**src/rtl/hood_pkg.sv**
```systemverilog
// Shared definitions for the range-hood fan sequencer and display blocks.
// State encodings, fan level constants, default durations and helpers.
package hood_pkg;

    typedef enum logic [2:0] {
        ST_OFF       = 3'd0,
        ST_STANDBY   = 3'd1,
        ST_MENU      = 3'd2,
        ST_LEVEL1    = 3'd3,
        ST_LEVEL2    = 3'd4,
        ST_HURRICANE = 3'd5,
        ST_COOLDOWN  = 3'd6,
        ST_CLEAN     = 3'd7
    } hood_state_t;

    localparam logic [1:0] FAN_OFF       = 2'd0;
    localparam logic [1:0] FAN_L1        = 2'd1;
    localparam logic [1:0] FAN_L2        = 2'd2;
    localparam logic [1:0] FAN_HURRICANE = 2'd3;

    localparam int DEF_CLK_FREQ      = 100_000_000;
    localparam int DEF_HURRICANE_SEC = 60;
    localparam int DEF_CLEAN_SEC     = 180;

    function automatic logic [1:0] fan_for(hood_state_t s);
        logic [1:0] f;
        f = FAN_OFF;
        case (s)
            ST_LEVEL1:    f = FAN_L1;
            ST_LEVEL2:    f = FAN_L2;
            ST_COOLDOWN:  f = FAN_L2;
            ST_HURRICANE: f = FAN_HURRICANE;
            default:      f = FAN_OFF;
        endcase
        return f;
    endfunction

endpackage

```
**src/rtl/hood_mode_controller_sec_tick_gen.sv**
```systemverilog
// One-second tick prescaler: counts 0..CLK_FREQ-1, tick high at the top.
// Ports: clk, reset (async, active-low), clear (sync restart), tick.
module sec_tick_gen #(
    parameter int CLK_FREQ = 100_000_000
) (
    input  logic clk,
    input  logic reset,
    input  logic clear,
    output logic tick
);

    localparam int W = (CLK_FREQ > 1) ? $clog2(CLK_FREQ) : 1;
    localparam logic [W-1:0] LAST = W'(CLK_FREQ - 1);

    logic [W-1:0] cnt;

    assign tick = (cnt == LAST);

    always_ff @(posedge clk or negedge reset) begin
        if (!reset) begin
            cnt <= '0;
        end else if (clear || tick) begin
            cnt <= '0;
        end else begin
            cnt <= cnt + 1'b1;
        end
    end

endmodule

```
**src/rtl/hood_mode_controller.sv**
```systemverilog
// Range-hood fan mode sequencer with hurricane, cooldown and self-clean timers.
// Ports: clk, reset (async low), power_on, key_* pulses; fan_level, mode,
//        remaining_sec, hurricane_used, clean_active (all registered).
module hood_mode_controller
    import hood_pkg::*;
#(
    parameter int CLK_FREQ      = DEF_CLK_FREQ,
    parameter int HURRICANE_SEC = DEF_HURRICANE_SEC,
    parameter int CLEAN_SEC     = DEF_CLEAN_SEC
) (
    input  logic       clk,
    input  logic       reset,
    input  logic       power_on,
    input  logic       key_menu,
    input  logic       key_l1,
    input  logic       key_l2,
    input  logic       key_l3,
    input  logic       key_clean,
    output logic [1:0] fan_level,
    output logic [2:0] mode,
    output logic [7:0] remaining_sec,
    output logic       hurricane_used,
    output logic       clean_active
);

    localparam logic [7:0] HUR_LOAD   = 8'(HURRICANE_SEC);
    localparam logic [7:0] CLEAN_LOAD = 8'(CLEAN_SEC);

    hood_state_t state, state_nx;
    logic [7:0]  rem_nx;
    logic        used_nx;
    logic        clear;
    logic        tick;
    logic        last_tick;

    sec_tick_gen #(
        .CLK_FREQ(CLK_FREQ)
    ) u_tick (
        .clk  (clk),
        .reset(reset),
        .clear(clear),
        .tick (tick)
    );

    // The tick that takes the count from 1 to 0 also performs the exit.
    assign last_tick = tick && (remaining_sec <= 8'd1);

    always_comb begin
        state_nx = state;
        rem_nx   = remaining_sec;
        used_nx  = hurricane_used;
        clear    = 1'b0;
        if (!power_on) begin
            state_nx = ST_OFF;
            rem_nx   = 8'd0;
            used_nx  = 1'b0;
            clear    = 1'b1;
        end else begin
            case (state)
                ST_OFF: state_nx = ST_STANDBY;
                ST_STANDBY: begin
                    if (key_menu) state_nx = ST_MENU;
                end
                ST_MENU: begin
                    if (key_menu) begin
                        state_nx = ST_STANDBY;
                    end else if (key_l3 && !hurricane_used) begin
                        state_nx = ST_HURRICANE;
                        rem_nx   = HUR_LOAD;
                        used_nx  = 1'b1;
                        clear    = 1'b1;
                    end else if (key_l2) begin
                        state_nx = ST_LEVEL2;
                    end else if (key_l1) begin
                        state_nx = ST_LEVEL1;
                    end else if (key_clean) begin
                        state_nx = ST_CLEAN;
                        rem_nx   = CLEAN_LOAD;
                        clear    = 1'b1;
                    end
                end
                ST_LEVEL1: begin
                    if (key_menu)    state_nx = ST_STANDBY;
                    else if (key_l2) state_nx = ST_LEVEL2;
                end
                ST_LEVEL2: begin
                    if (key_menu)    state_nx = ST_STANDBY;
                    else if (key_l1) state_nx = ST_LEVEL1;
                end
                ST_HURRICANE: begin
                    // Expiry beats a coincident menu key.
                    if (last_tick) begin
                        state_nx = ST_LEVEL2;
                        rem_nx   = 8'd0;
                    end else if (key_menu) begin
                        state_nx = ST_COOLDOWN;
                        rem_nx   = HUR_LOAD;
                        clear    = 1'b1;
                    end else if (tick) begin
                        rem_nx = remaining_sec - 8'd1;
                    end
                end
                ST_COOLDOWN, ST_CLEAN: begin
                    if (last_tick) begin
                        state_nx = ST_STANDBY;
                        rem_nx   = 8'd0;
                    end else if (tick) begin
                        rem_nx = remaining_sec - 8'd1;
                    end
                end
                default: state_nx = ST_OFF;
            endcase
        end
    end

    always_ff @(posedge clk or negedge reset) begin
        if (!reset) begin
            state          <= ST_OFF;
            remaining_sec  <= 8'd0;
            hurricane_used <= 1'b0;
            fan_level      <= FAN_OFF;
            clean_active   <= 1'b0;
        end else begin
            state          <= state_nx;
            remaining_sec  <= rem_nx;
            hurricane_used <= used_nx;
            fan_level      <= fan_for(state_nx);
            clean_active   <= (state_nx == ST_CLEAN);
        end
    end

    assign mode = state;

endmodule
```
**config.mk**
```make
export PLATFORM = ihp-sg13g2
export DESIGN_NAME = hood_mode_controller
export DESIGN_NICKNAME = d
export VERILOG_FILES = /design/src/rtl/hood_pkg.sv /design/src/rtl/hood_mode_controller_sec_tick_gen.sv /design/src/rtl/hood_mode_controller.sv
export SDC_FILE = /design/constraint.sdc
export NUM_CORES = 1
export LEC_CHECK = 0
export BUFFER_PORTS_ARGS = -buffer_cell sg13g2_buf_1
export CAP_MARGIN = 10
export CELL_PAD_IN_SITES_DETAIL_PLACEMENT = 1
export CELL_PAD_IN_SITES_GLOBAL_PLACEMENT = 2
export CORE_MARGIN = 20
export CORE_UTILIZATION = 40
export CTS_BUF_LIST = sg13g2_buf_4 sg13g2_buf_8
export DETAILED_ROUTE_END_ITERATION = 16
export PLACE_DENSITY_LB_ADDON = 0.1
export SYNTH_ARGS = -nofsm -noshare
export SYNTH_HDL_FRONTEND = slang
export SYNTH_SLANG_ARGS = --single-unit
```
**constraint.sdc**
```tcl
create_clock -name clk -period 1.95 [get_ports clk]
set_input_delay 0.39 -clock clk [delete_from_list [all_inputs] [get_ports clk]]
set_output_delay 0.39 -clock clk [all_outputs]
set_load 0.005 [all_outputs]
```
Word level (Yosys, flattened, before mapping)
Index checks and enable logic that the tools add are counted.
W data, S select, Z words.
{"block": "op_classes", "n_reduce_logical": 9, "muxes": 41, "eq_ne": 21, "add_sub_neg": 2, "order_cmp": 1}
{"operator": "$mux W8", "count": 10}
{"operator": "$mux W3", "count": 14}
{"operator": "$add A27 B1 Y27 const B", "count": 1}
{"operator": "$eq A27 B27 Y1 const B", "count": 1}
{"operator": "$mux W27", "count": 1}
{"operator": "$eq A3 B3 Y1 const B", "count": 8}
{"operator": "$pmux W8 S3", "count": 1}
{"operator": "$pmux W3 S7", "count": 1}
{"operator": "$mux W1", "count": 12}
{"operator": "$ne A4 B4 Y1 const B", "count": 3}
{"operator": "$eq A3 B2 Y1 const B", "count": 3}
{"operator": "$le A8 B1 Y1 const B", "count": 1}
{"operator": "$sub A8 B1 Y8 const B", "count": 1}
{"operator": "$pmux W2 S3", "count": 1}
{"operator": "$reduce_and A5 Y1", "count": 1}
{"operator": "$ne A2 B1 Y1 const B", "count": 2}
{"operator": "$ne A4 B1 Y1 const B", "count": 1}
{"operator": "$reduce_or A2 Y1", "count": 2}
{"operator": "$eq A3 B1 Y1 const B", "count": 1}
{"operator": "$logic_not A3 Y1", "count": 1}
{"operator": "$ne A3 B3 Y1 const B", "count": 1}
{"operator": "$reduce_and A3 Y1", "count": 1}
{"operator": "$logic_and A1 B1 Y1", "count": 2}
{"operator": "$ne A2 B2 Y1 const B", "count": 1}
{"operator": "other kinds (3)", "count": 3}
{"block": "totals", "out_inout_bits": 15, "ff_bits": 42, "inputBits": 8, "word_cells": 80}

Logic depth before layout (Yosys ltp)
Gate-level depths: netlist of run 1.
{"block": "logic_depth", "ltp_word": 10, "depth_mapped": 8, "mapped_depth_nobuf": 6}

Hierarchy
From an unflattened synthesis of run 1, not the netlist that was laid out.
{"block": "hier_totals", "cells_unflattened": 288, "hier_area_um2": 4648.3}
{"mod": "sec_tick_gen", "seq_area_each_um2": 1322.7, "cells_each": 154, "area_each_um2": 2767.0, "n_inst": 1}
{"mod": "hood_mode_controller", "seq_area_each_um2": 734.8, "cells_each": 134, "area_each_um2": 1881.4, "n_inst": 1}

Worst setup path after synthesis of run 1
Ideal clock, no wire load.
{"block": "synth_timing", "path_type": "flip-flop to flip-flop", "startpoint": "register u_tick.cnt[1]", "endpoint": "register u_tick.cnt[26]", "t_required_ns": 1.831, "setup_ns": 0.119, "n_path_buf": 0, "arrival_ns": 1.238, "path_stages_with_launch": 7, "period_less_slack_ns": 1.358, "path_slack_ns": 0.592, "cell_sequence": "dfrbpq_1 and4_2 nand4_1 nor4_2 nand3_1 xnor2_1 nor2_2"}
{"block": "synth_via", "elab_chain_cells": 7, "elab_cells_between_ends": 8, "classes_between": "add/sub (1); eq/ne (1); mux (4); reduce/logical (2)"}
{"element": "from (decl)", "line": "hood_mode_controller_sec_tick_gen.sv:15", "source": "logic [W-1:0] cnt;"}
{"element": "from (signal assigned)", "line": "hood_mode_controller_sec_tick_gen.sv:25", "source": "cnt <= cnt + 1'b1;"}
{"element": "$eq A27 B27 Y1", "line": "hood_mode_controller_sec_tick_gen.sv:17", "source": "assign tick = (cnt == LAST);"}
{"element": "$logic_and A1 B1 Y1", "line": "hood_mode_controller.sv:46", "source": "assign last_tick = tick && (remaining_sec <= 8'd1);"}
{"element": "$mux W1", "line": "hood_mode_controller.sv:92", "source": "if (last_tick) begin"}
{"element": "$pmux W1 S2", "line": "hood_mode_controller.sv:59", "source": "case (state)"}
{"element": "$mux W1", "line": "hood_mode_controller.sv:53", "source": "if (!power_on) begin"}
{"element": "$logic_or A1 B1 Y1", "line": "hood_mode_controller_sec_tick_gen.sv:22", "source": "end else if (clear || tick) begin"}
{"element": "$mux W27 (*)", "line": "hood_mode_controller_sec_tick_gen.sv:22"}
Mark *: on every way between the ends. The rest lies on a longest branch, timed or not.
A chain may end at the register's enable or synchronous reset.

Worst setup path in the final report of run 1
{"block": "layout_timing", "startpoint": "register u_tick.cnt[1]", "endpoint": "register u_tick.cnt[1]"}
Same word-level chain as after synthesis.

==> flow_metrics.env, run 1 <==
export IMPL_outcome="finished clean"
export IMPL_cts_max_level=3
export IMPL_worst_margin_pin_slew_ns=0.381
export IMPL_period_minus_slack_ns=1.63
export IMPL_cp_num_buf_inv=1
export IMPL_layout_worst_path_cycle_share_pct=83.6
export IMPL_finalMaxSlewViolations=0
export IMPL_cp_cell_sequence="nand4_1, nor2_2, nand4_1, nand3_1, buf_1, nor2_1"
export IMPL_floorplan_initialDensity_pct=42.5
export IMPL_total_power_mw=1.73
export IMPL_r2r_end="u_tick.cnt[1]"
export IMPL_crit_end="u_tick.cnt[1]"
export IMPL_worst_ep_required_time_ns=2.06
export IMPL_crit_path_end_kind="flip-flop"
export IMPL_netlist_cell_type_count=32
export IMPL_initialDrtViolationCount=79
export IMPL_metal3_length_um=3800
export IMPL_first_pass_grt_wire_length_um=13000
export IMPL_gp_weighted_congestion=0.489
export IMPL_startpoint="u_tick.cnt[1]"
export IMPL_wire_length_on_metal2_um=4230
export IMPL_floorplan_die_area_um2=20800
export IMPL_tapCellCount=0
export IMPL_vias_per_cell=6.23
export IMPL_dpl_instance_area_um2=4560
export IMPL_finalClockSkew_ns=0.00928
export IMPL_worst_r2r_setup_slack_ns=0.32
export IMPL_layout_nets=324
export IMPL_critical_register_to_register_path_startpoint="u_tick.cnt[1]"
export IMPL_hold_viol_final=0
export IMPL_max_cap_violations=0
export IMPL_syn_area_per_cell_um2=15.8
export IMPL_worstSetupStartpointType="flip-flop"
export IMPL_ant_nets=0
export IMPL_slowest_stage="nand4_1"
export IMPL_final_cell_area_um2=4720
export IMPL_cts_tree="done"
export IMPL_fillCellCount=721
export IMPL_drv_fanout=0
export IMPL_setup_worst_path_class="reg2reg"
export IMPL_tritoncts_num_sinks=42
export IMPL_route_metal4_wl_um=85
export IMPL_critical_path_most_common_cell="nand4_1"
export IMPL_drt_first_pass_iters=4
export IMPL_cts_root_buf="buf_4"
export IMPL_grt_pass1_vias=2130
export IMPL_clockBufferDepth=2
export IMPL_critPathMaxStageDelay_ns=0.33
export IMPL_maxClockFrequency_mhz=614
export IMPL_vias=1994
export IMPL_power_density_cell_area_nw_per_um2=365
export IMPL_grt_setup_unrepaired="no"
export IMPL_hpwl_um=6180
export IMPL_synthesis_area_um2=4330
export IMPL_placementRows=26
export IMPL_grt_remaining_overflow=0
export IMPL_vdd_ir_drop_worst_mv=2.13
export IMPL_cts_setup_buffers=0
export IMPL_top_level_ports=23
export IMPL_cts_hold_buffers=0
export IMPL_critical_path_depth=6
export IMPL_drc_errors=0
export IMPL_num_antenna_cells=0
export IMPL_post_drt_wl_per_cell_um=25.3
export IMPL_layout_drive_gt1_share_pct=6.88
export IMPL_synth_main_ff_cell="dfrbpq_1"
export IMPL_timing_critical_path_max_delay_family="simple AND/OR/NAND/NOR gates"
export IMPL_ys_ff_latch=42
export IMPL_yosys_warnings=1
export IMPL_synth_fp_nets=282
export IMPL_die_y_um=144
export IMPL_hp_class="reg2reg"
export IMPL_portBuffers=22
export IMPL_ff2ff_path_depth=6
export IMPL_slew_headroom_pct=84.8
export IMPL_pin_count_of_the_biggest_net_entering_global_routing=9
export IMPL_critical_path_peak_fanout=7
export IMPL_setup_tns_final_ns=0
export IMPL_clk_latency_ns=0.23
export IMPL_routed_wirelength_um=8110
export IMPL_synth_seq_area_share_pct=47.5
export IMPL_antenna_found_initial=0
export IMPL_power_static_leakage_nw=329
export IMPL_netlist_instances=274
export IMPL_critical_path_arrival_ns=1.74
export IMPL_tritoncts_num_buffers=9
export IMPL_gr_usage_total_pct=5.42
export IMPL_setup_viol=0
export IMPL_post_cts_resized=0
export IMPL_cts_reportedPaths_clkPinSlew_ns=0.05
export IMPL_placeableCoreArea_um2=10200
export IMPL_areaGrowthSynthToFinish_pct=8.96
export IMPL_die_x_um=144
==> cells in the mapped netlist (2+ instances only) <==
library cell,number,area share [%]
a21o_1,4,1.2
a21oi_1,10,2.1
a221oi_1,2,0.67
a22oi_1,3,0.75
and2_1,10,2.1
and3_2,2,0.59
and4_1,2,0.67
and4_2,2,0.75
buf_1,8,1.3
buf_2,2,0.42
dfrbpq_1,42,47
inv_1,12,1.5
mux2_1,2,0.84
nand2_1,15,2.5
nand2b_1,8,1.7
nand3_1,13,2.7
nand3b_1,2,0.59
nand4_1,13,3.3
nor2_1,38,6.4
nor2_2,2,0.50
nor2b_1,3,0.63
nor3_1,7,1.5
nor4_1,5,1.3
nor4_2,3,1.5
o21ai_1,28,5.9
or2_1,4,0.84
or3_1,2,0.59
xnor2_1,13,4.4
xor2_1,14,4.7
==> metrics by stage <==
| stage | instances | utilization [%] | hold slack [ns] | worst slack (ns) |
|---|---|---|---|---|
| final | 320 | 46.3 | 0.301 | 0.321 |
| after global routing | 320 | 46.3 | 0.319 | 0.159 |
| after CTS | 320 | 46.3 | 0.303 | 0.286 |
| after detailed placement | 305 | 44.7 | 0.288 | 0.294 |
| after global placement | 305 | 44.7 | 0.278 | 0.377 |
| after floorplan | 274 | - | 0.277 | 0.592 |
==> how the worst min path moves through the flow <==
stage | from | cells after the start | slack, ns | end
final | hurricane_used | 2 | 0.30 | hurricane_used
after global routing | hurricane_used | 2 | 0.32 | hurricane_used
after CTS | hurricane_used | 2 | 0.30 | hurricane_used
after detailed placement | hurricane_used | 2 | 0.29 | hurricane_used
after global placement | hurricane_used | 2 | 0.28 | hurricane_used
after floorplan | hurricane_used | 2 | 0.28 | hurricane_used
==> where the power goes <==
| part | total [mW] | internal [mW] | switching [mW] |
|---|---|---|---|
| clock network | 0.389 | 0.179 | 0.210 |
| logic | 0.135 | 0.0502 | 0.0852 |
| registers | 1.20 | 1.19 | 0.0126 |
==> cells by family (layout without fill, tap and decap cells) <==
logic type | after synthesis | count (layout) | synth area share (%)
multiplexers | 2 | 2 | 0.837
AND/OR/NAND/NOR | 133 | 133 | 28.7
XOR/XNOR | 27 | 27 | 9.04
flip-flops | 42 | 42 | 47.5
buffers and inverters | 23 | 69 | 3.43
AO/OA/AOI/OAI | 47 | 47 | 10.5
==> flip-flops by register name (all words and copies together) (netlist names) <==
name	count
clean_active	1
fan_level	2
hurricane_used	1
mode	3
remaining_sec	8
u_tick.cnt	27
==> cells in the final DEF (no fill, tap or decap) <==
master / instances
and3_2: 2
nor3_2: 1
inv_1: 18
nand2_1: 15
mux2_1: 2
buf_4: 9
nand3_1: 13
nand2b_1: 8
a221oi_1: 2
nand3b_1: 2
dfrbpq_1: 42
xnor2_1: 13
inv_2: 1
and4_2: 2
and3_1: 1
o21ai_1: 28
nor3_1: 7
nor4_1: 5
a22oi_1: 3
nor2_2: 2
a21oi_1: 10
nand4_1: 13
or2_1: 4
buf_2: 2
and4_1: 2
buf_1: 39
nor4_2: 3
and2_1: 10
xor2_1: 14
nor2_1: 38
a21o_1: 4
nor2b_1: 3
or3_1: 2
==> layer usage <==
metal | vias to the layer above | share of wire, % | global-route usage, %
Metal1 | 1067 | - | -
Metal5 | - | 0 | 0
Metal4 | 0 | 1.0 | 0
Metal2 | 909 | 52 | 13.1
Metal3 | 18 | 47 | 9.07
==> layout make-up <==
type                    instances  area, µm²  share of cell area, %
multi-input cells             209       2130                   45.1
flip-flops and latches         42       2060                   43.6
repair buffers                 41        301                   6.38
clock buffers                   9        131                   2.77
inverters                      13       72.6                   1.54
clock inverters                 6       32.7                  0.692
==> worst reg2reg max path, stage delays in order (launching register included) <==
cell	delay [ns]
dfrbpq_1	0.23
nand4_1	0.24
nor2_2	0.19
nand4_1	0.33
nand3_1	0.26
buf_1	0.20
nor2_1	0.07
Note: power is estimated with default switching activity, not from simulation.
==> run 2, diff against run 1 <==
--- a/config.mk
+++ b/config.mk
@@ -10,7 +10,7 @@
 export CELL_PAD_IN_SITES_DETAIL_PLACEMENT = 1
 export CELL_PAD_IN_SITES_GLOBAL_PLACEMENT = 2
 export CORE_MARGIN = 20
-export CORE_UTILIZATION = 40
+export CORE_UTILIZATION = 36
 export CTS_BUF_LIST = sg13g2_buf_4 sg13g2_buf_8
 export DETAILED_ROUTE_END_ITERATION = 16
 export PLACE_DENSITY_LB_ADDON = 0.1
==> constraint.sdc (replaced) <==
create_clock -name clk -period 1.4 [get_ports clk]
set_input_delay 0.28 -clock clk [delete_from_list [all_inputs] [get_ports clk]]
set_output_delay 0.28 -clock clk [all_outputs]
set_load 0.005 [all_outputs]
==> flow_metrics.env, run 2 (synthesis results as in run 1) <==
export IMPL_drc_errors=0
export IMPL_worst_margin_pin_slew_ns=0.270
export IMPL_die_x_um=150
export IMPL_max_cap_violations=0
export IMPL_slowest_stage="dfrbpq_2"
export IMPL_tritoncts_num_sinks=42
export IMPL_gp_weighted_congestion=0.485
export IMPL_critical_path_arrival_ns=1.47
export IMPL_cts_tree="done"
export IMPL_tritoncts_num_buffers=9
export IMPL_final_non_filler_cells=363
export IMPL_critical_path_peak_fanout=3
export IMPL_layout_drive_gt1_share_pct=13.5
export IMPL_cp_cell_sequence="nand4_1, buf_2, nor4_2, nand4_1, buf_2, mux2_1, o21ai_1, nor2b_1"
export IMPL_tapCellCount=0
export IMPL_finalClockSkew_ns=0.00544
export IMPL_routed_wirelength_um=8650
export IMPL_power_static_leakage_nw=386
export IMPL_outcome="finished clean"
export IMPL_placementRows=28
export IMPL_max_flop_register="u_tick.cnt"
export IMPL_hpwl_um=6520
export IMPL_period_minus_slack_ns=1.37
export IMPL_portBuffers=22
export IMPL_drv_fanout=0
export IMPL_timing_hold_ws_ns=0.238
export IMPL_hp_class="in2reg"
export IMPL_grt_setup_unrepaired="yes"
export IMPL_clockBufferDepth=2
export IMPL_maxClockFrequency_mhz=730
export IMPL_slew_headroom_pct=89.2
export IMPL_cts_root_buf="buf_4"
export IMPL_first_pass_grt_wire_length_um=14100
export IMPL_critPathMaxStageDelay_ns=0.19
export IMPL_top_level_ports=23
export IMPL_worst_ep_required_time_ns=1.50
export IMPL_cts_max_level=3
export IMPL_drt_first_pass_iters=4
export IMPL_setup_tns_final_ns=0
export IMPL_layout_common_cells="buf_1, nor2_1, dfrbpq_1"
export IMPL_floorplan_initialDensity_pct=37.4
export IMPL_gr_usage_total_pct=5.60
export IMPL_post_drt_wl_per_cell_um=23.8
export IMPL_num_antenna_cells=0
export IMPL_finalMaxSlewViolations=0
export IMPL_mostFrequentLayoutCell="buf_1"
export IMPL_crit_path_end_kind="flip-flop"
export IMPL_grt_remaining_overflow=0
export IMPL_grt_pass1_vias=2304
export IMPL_hold_viol_final=0
export IMPL_largest_reg_flops=27
export IMPL_areaGrowthSynthToFinish_pct=19.6
export IMPL_setup_viol=0
export IMPL_cts_reportedPaths_clkPinSlew_ns=0.05
export IMPL_floorplan_die_area_um2=22400
export IMPL_vdd_ir_drop_worst_mv=3.41
export IMPL_cts_hold_buffers=0
export IMPL_setup_worst_path_class="reg2reg"
export IMPL_vias=2144
export IMPL_die_y_um=150
export IMPL_placeableCoreArea_um2=11600
export IMPL_layout_nets=367
export IMPL_vias_per_cell=5.91
export IMPL_place_detailed_instances=331
export IMPL_clk_latency_ns=0.23
export IMPL_initialDrtViolationCount=104
export IMPL_pin_count_of_the_biggest_net_entering_global_routing=9
export IMPL_power_density_cell_area_nw_per_um2=468
export IMPL_layout_worst_path_cycle_share_pct=97.8
export IMPL_antenna_found_initial=0
export IMPL_worstSetupStartpointType="flip-flop"
export IMPL_ant_nets=0
[run 2: cell types whose count changed in the layout (fill, tap and decap cells not counted), moves of 2 or more]
| cell | previous run | this run |
|---|---|---|
| buf_1 | 39 | 70 |
| dfrbpq_1 | 42 | 34 |
| dfrbpq_2 | 0 | 8 |
| buf_2 | 2 | 7 |
| buf_8 | 0 | 5 |
| and4_1 | 2 | 0 |
| and4_2 | 2 | 4 |
| buf_4 | 9 | 11 |
| nor3_1 | 7 | 5 |
| nor3_2 | 1 | 3 |
[run 2: metrics by stage]
step	util, %	cell area (µm²)	power [mW]	worst slack, ns
3_3_place_gp	41.3	4780	1.90	-0.000837
3_5_place_dp	41.3	4780	1.90	-0.0850
4_1_cts	43.1	4990	2.43	0.000453
2_1_floorplan	-	4330	1.81	0.0425
5_1_grt	44.8	5190	2.53	-0.101
6_report	44.8	5190	2.43	0.0309
[run 2: layer usage]
layer   vias to the layer above  wire [µm]  global-route usage, %
Metal5                        -          0                      0
Metal2                      967       4720                   14.3
Metal3                       20       3840                   8.75
Metal1                     1157          -                      -
Metal4                        0         95                      0
[run 2: final timing paths]
check / from / to / slack (ns) / cells after the start
min in group asynchronous: reset / u_tick.cnt[9] / 0.43 / 1
setup / recovery: u_tick.cnt[3] / fan_level[1] / 0.03 / 8
setup reg to reg: u_tick.cnt[3] / fan_level[1] / 0.03 / 8
max in group asynchronous: reset / u_tick.cnt[10] / 0.64 / 2
hold / removal: key_l3 / hurricane_used / 0.24 / 3
hold reg to reg: u_tick.cnt[0] / u_tick.cnt[0] / 0.27 / 1
[run 2: layout make-up]
type,instances,area [µm²]
Sequential cell,42,2070
Inverter,13,72.6
Multi-Input combinational cell,209,2160
Fill cell,834,6400
Timing Repair Buffer,84,719
Clock buffer,9,131
Clock inverter,6,32.7
[run 2: power by group]
part | total [mW] | switching, mW | internal, mW
clock | 0.534 | 0.284 | 0.249
sequential | 1.67 | 0.0134 | 1.66
combinational | 0.222 | 0.129 | 0.0928
[run 2: what timing repair did]
action / CTS / global route
setup endpoints to repair: 7 / 34
pin swaps: 5 / 25
setup buffers: 4 / 14
gates resized for setup: 3 / 23
[run 2: worst max-delay path, delay by kind of cell (launching register included)]
| family | cells | cell delay [ns] |
|---|---|---|
| and+or+nand+nor | 4 | 0.55 |
| DFF | 1 | 0.19 |
| AOI/OAI and AO/OA | 1 | 0.12 |
| muxes | 1 | 0.15 |
| buffers and inverters | 2 | 0.24 |
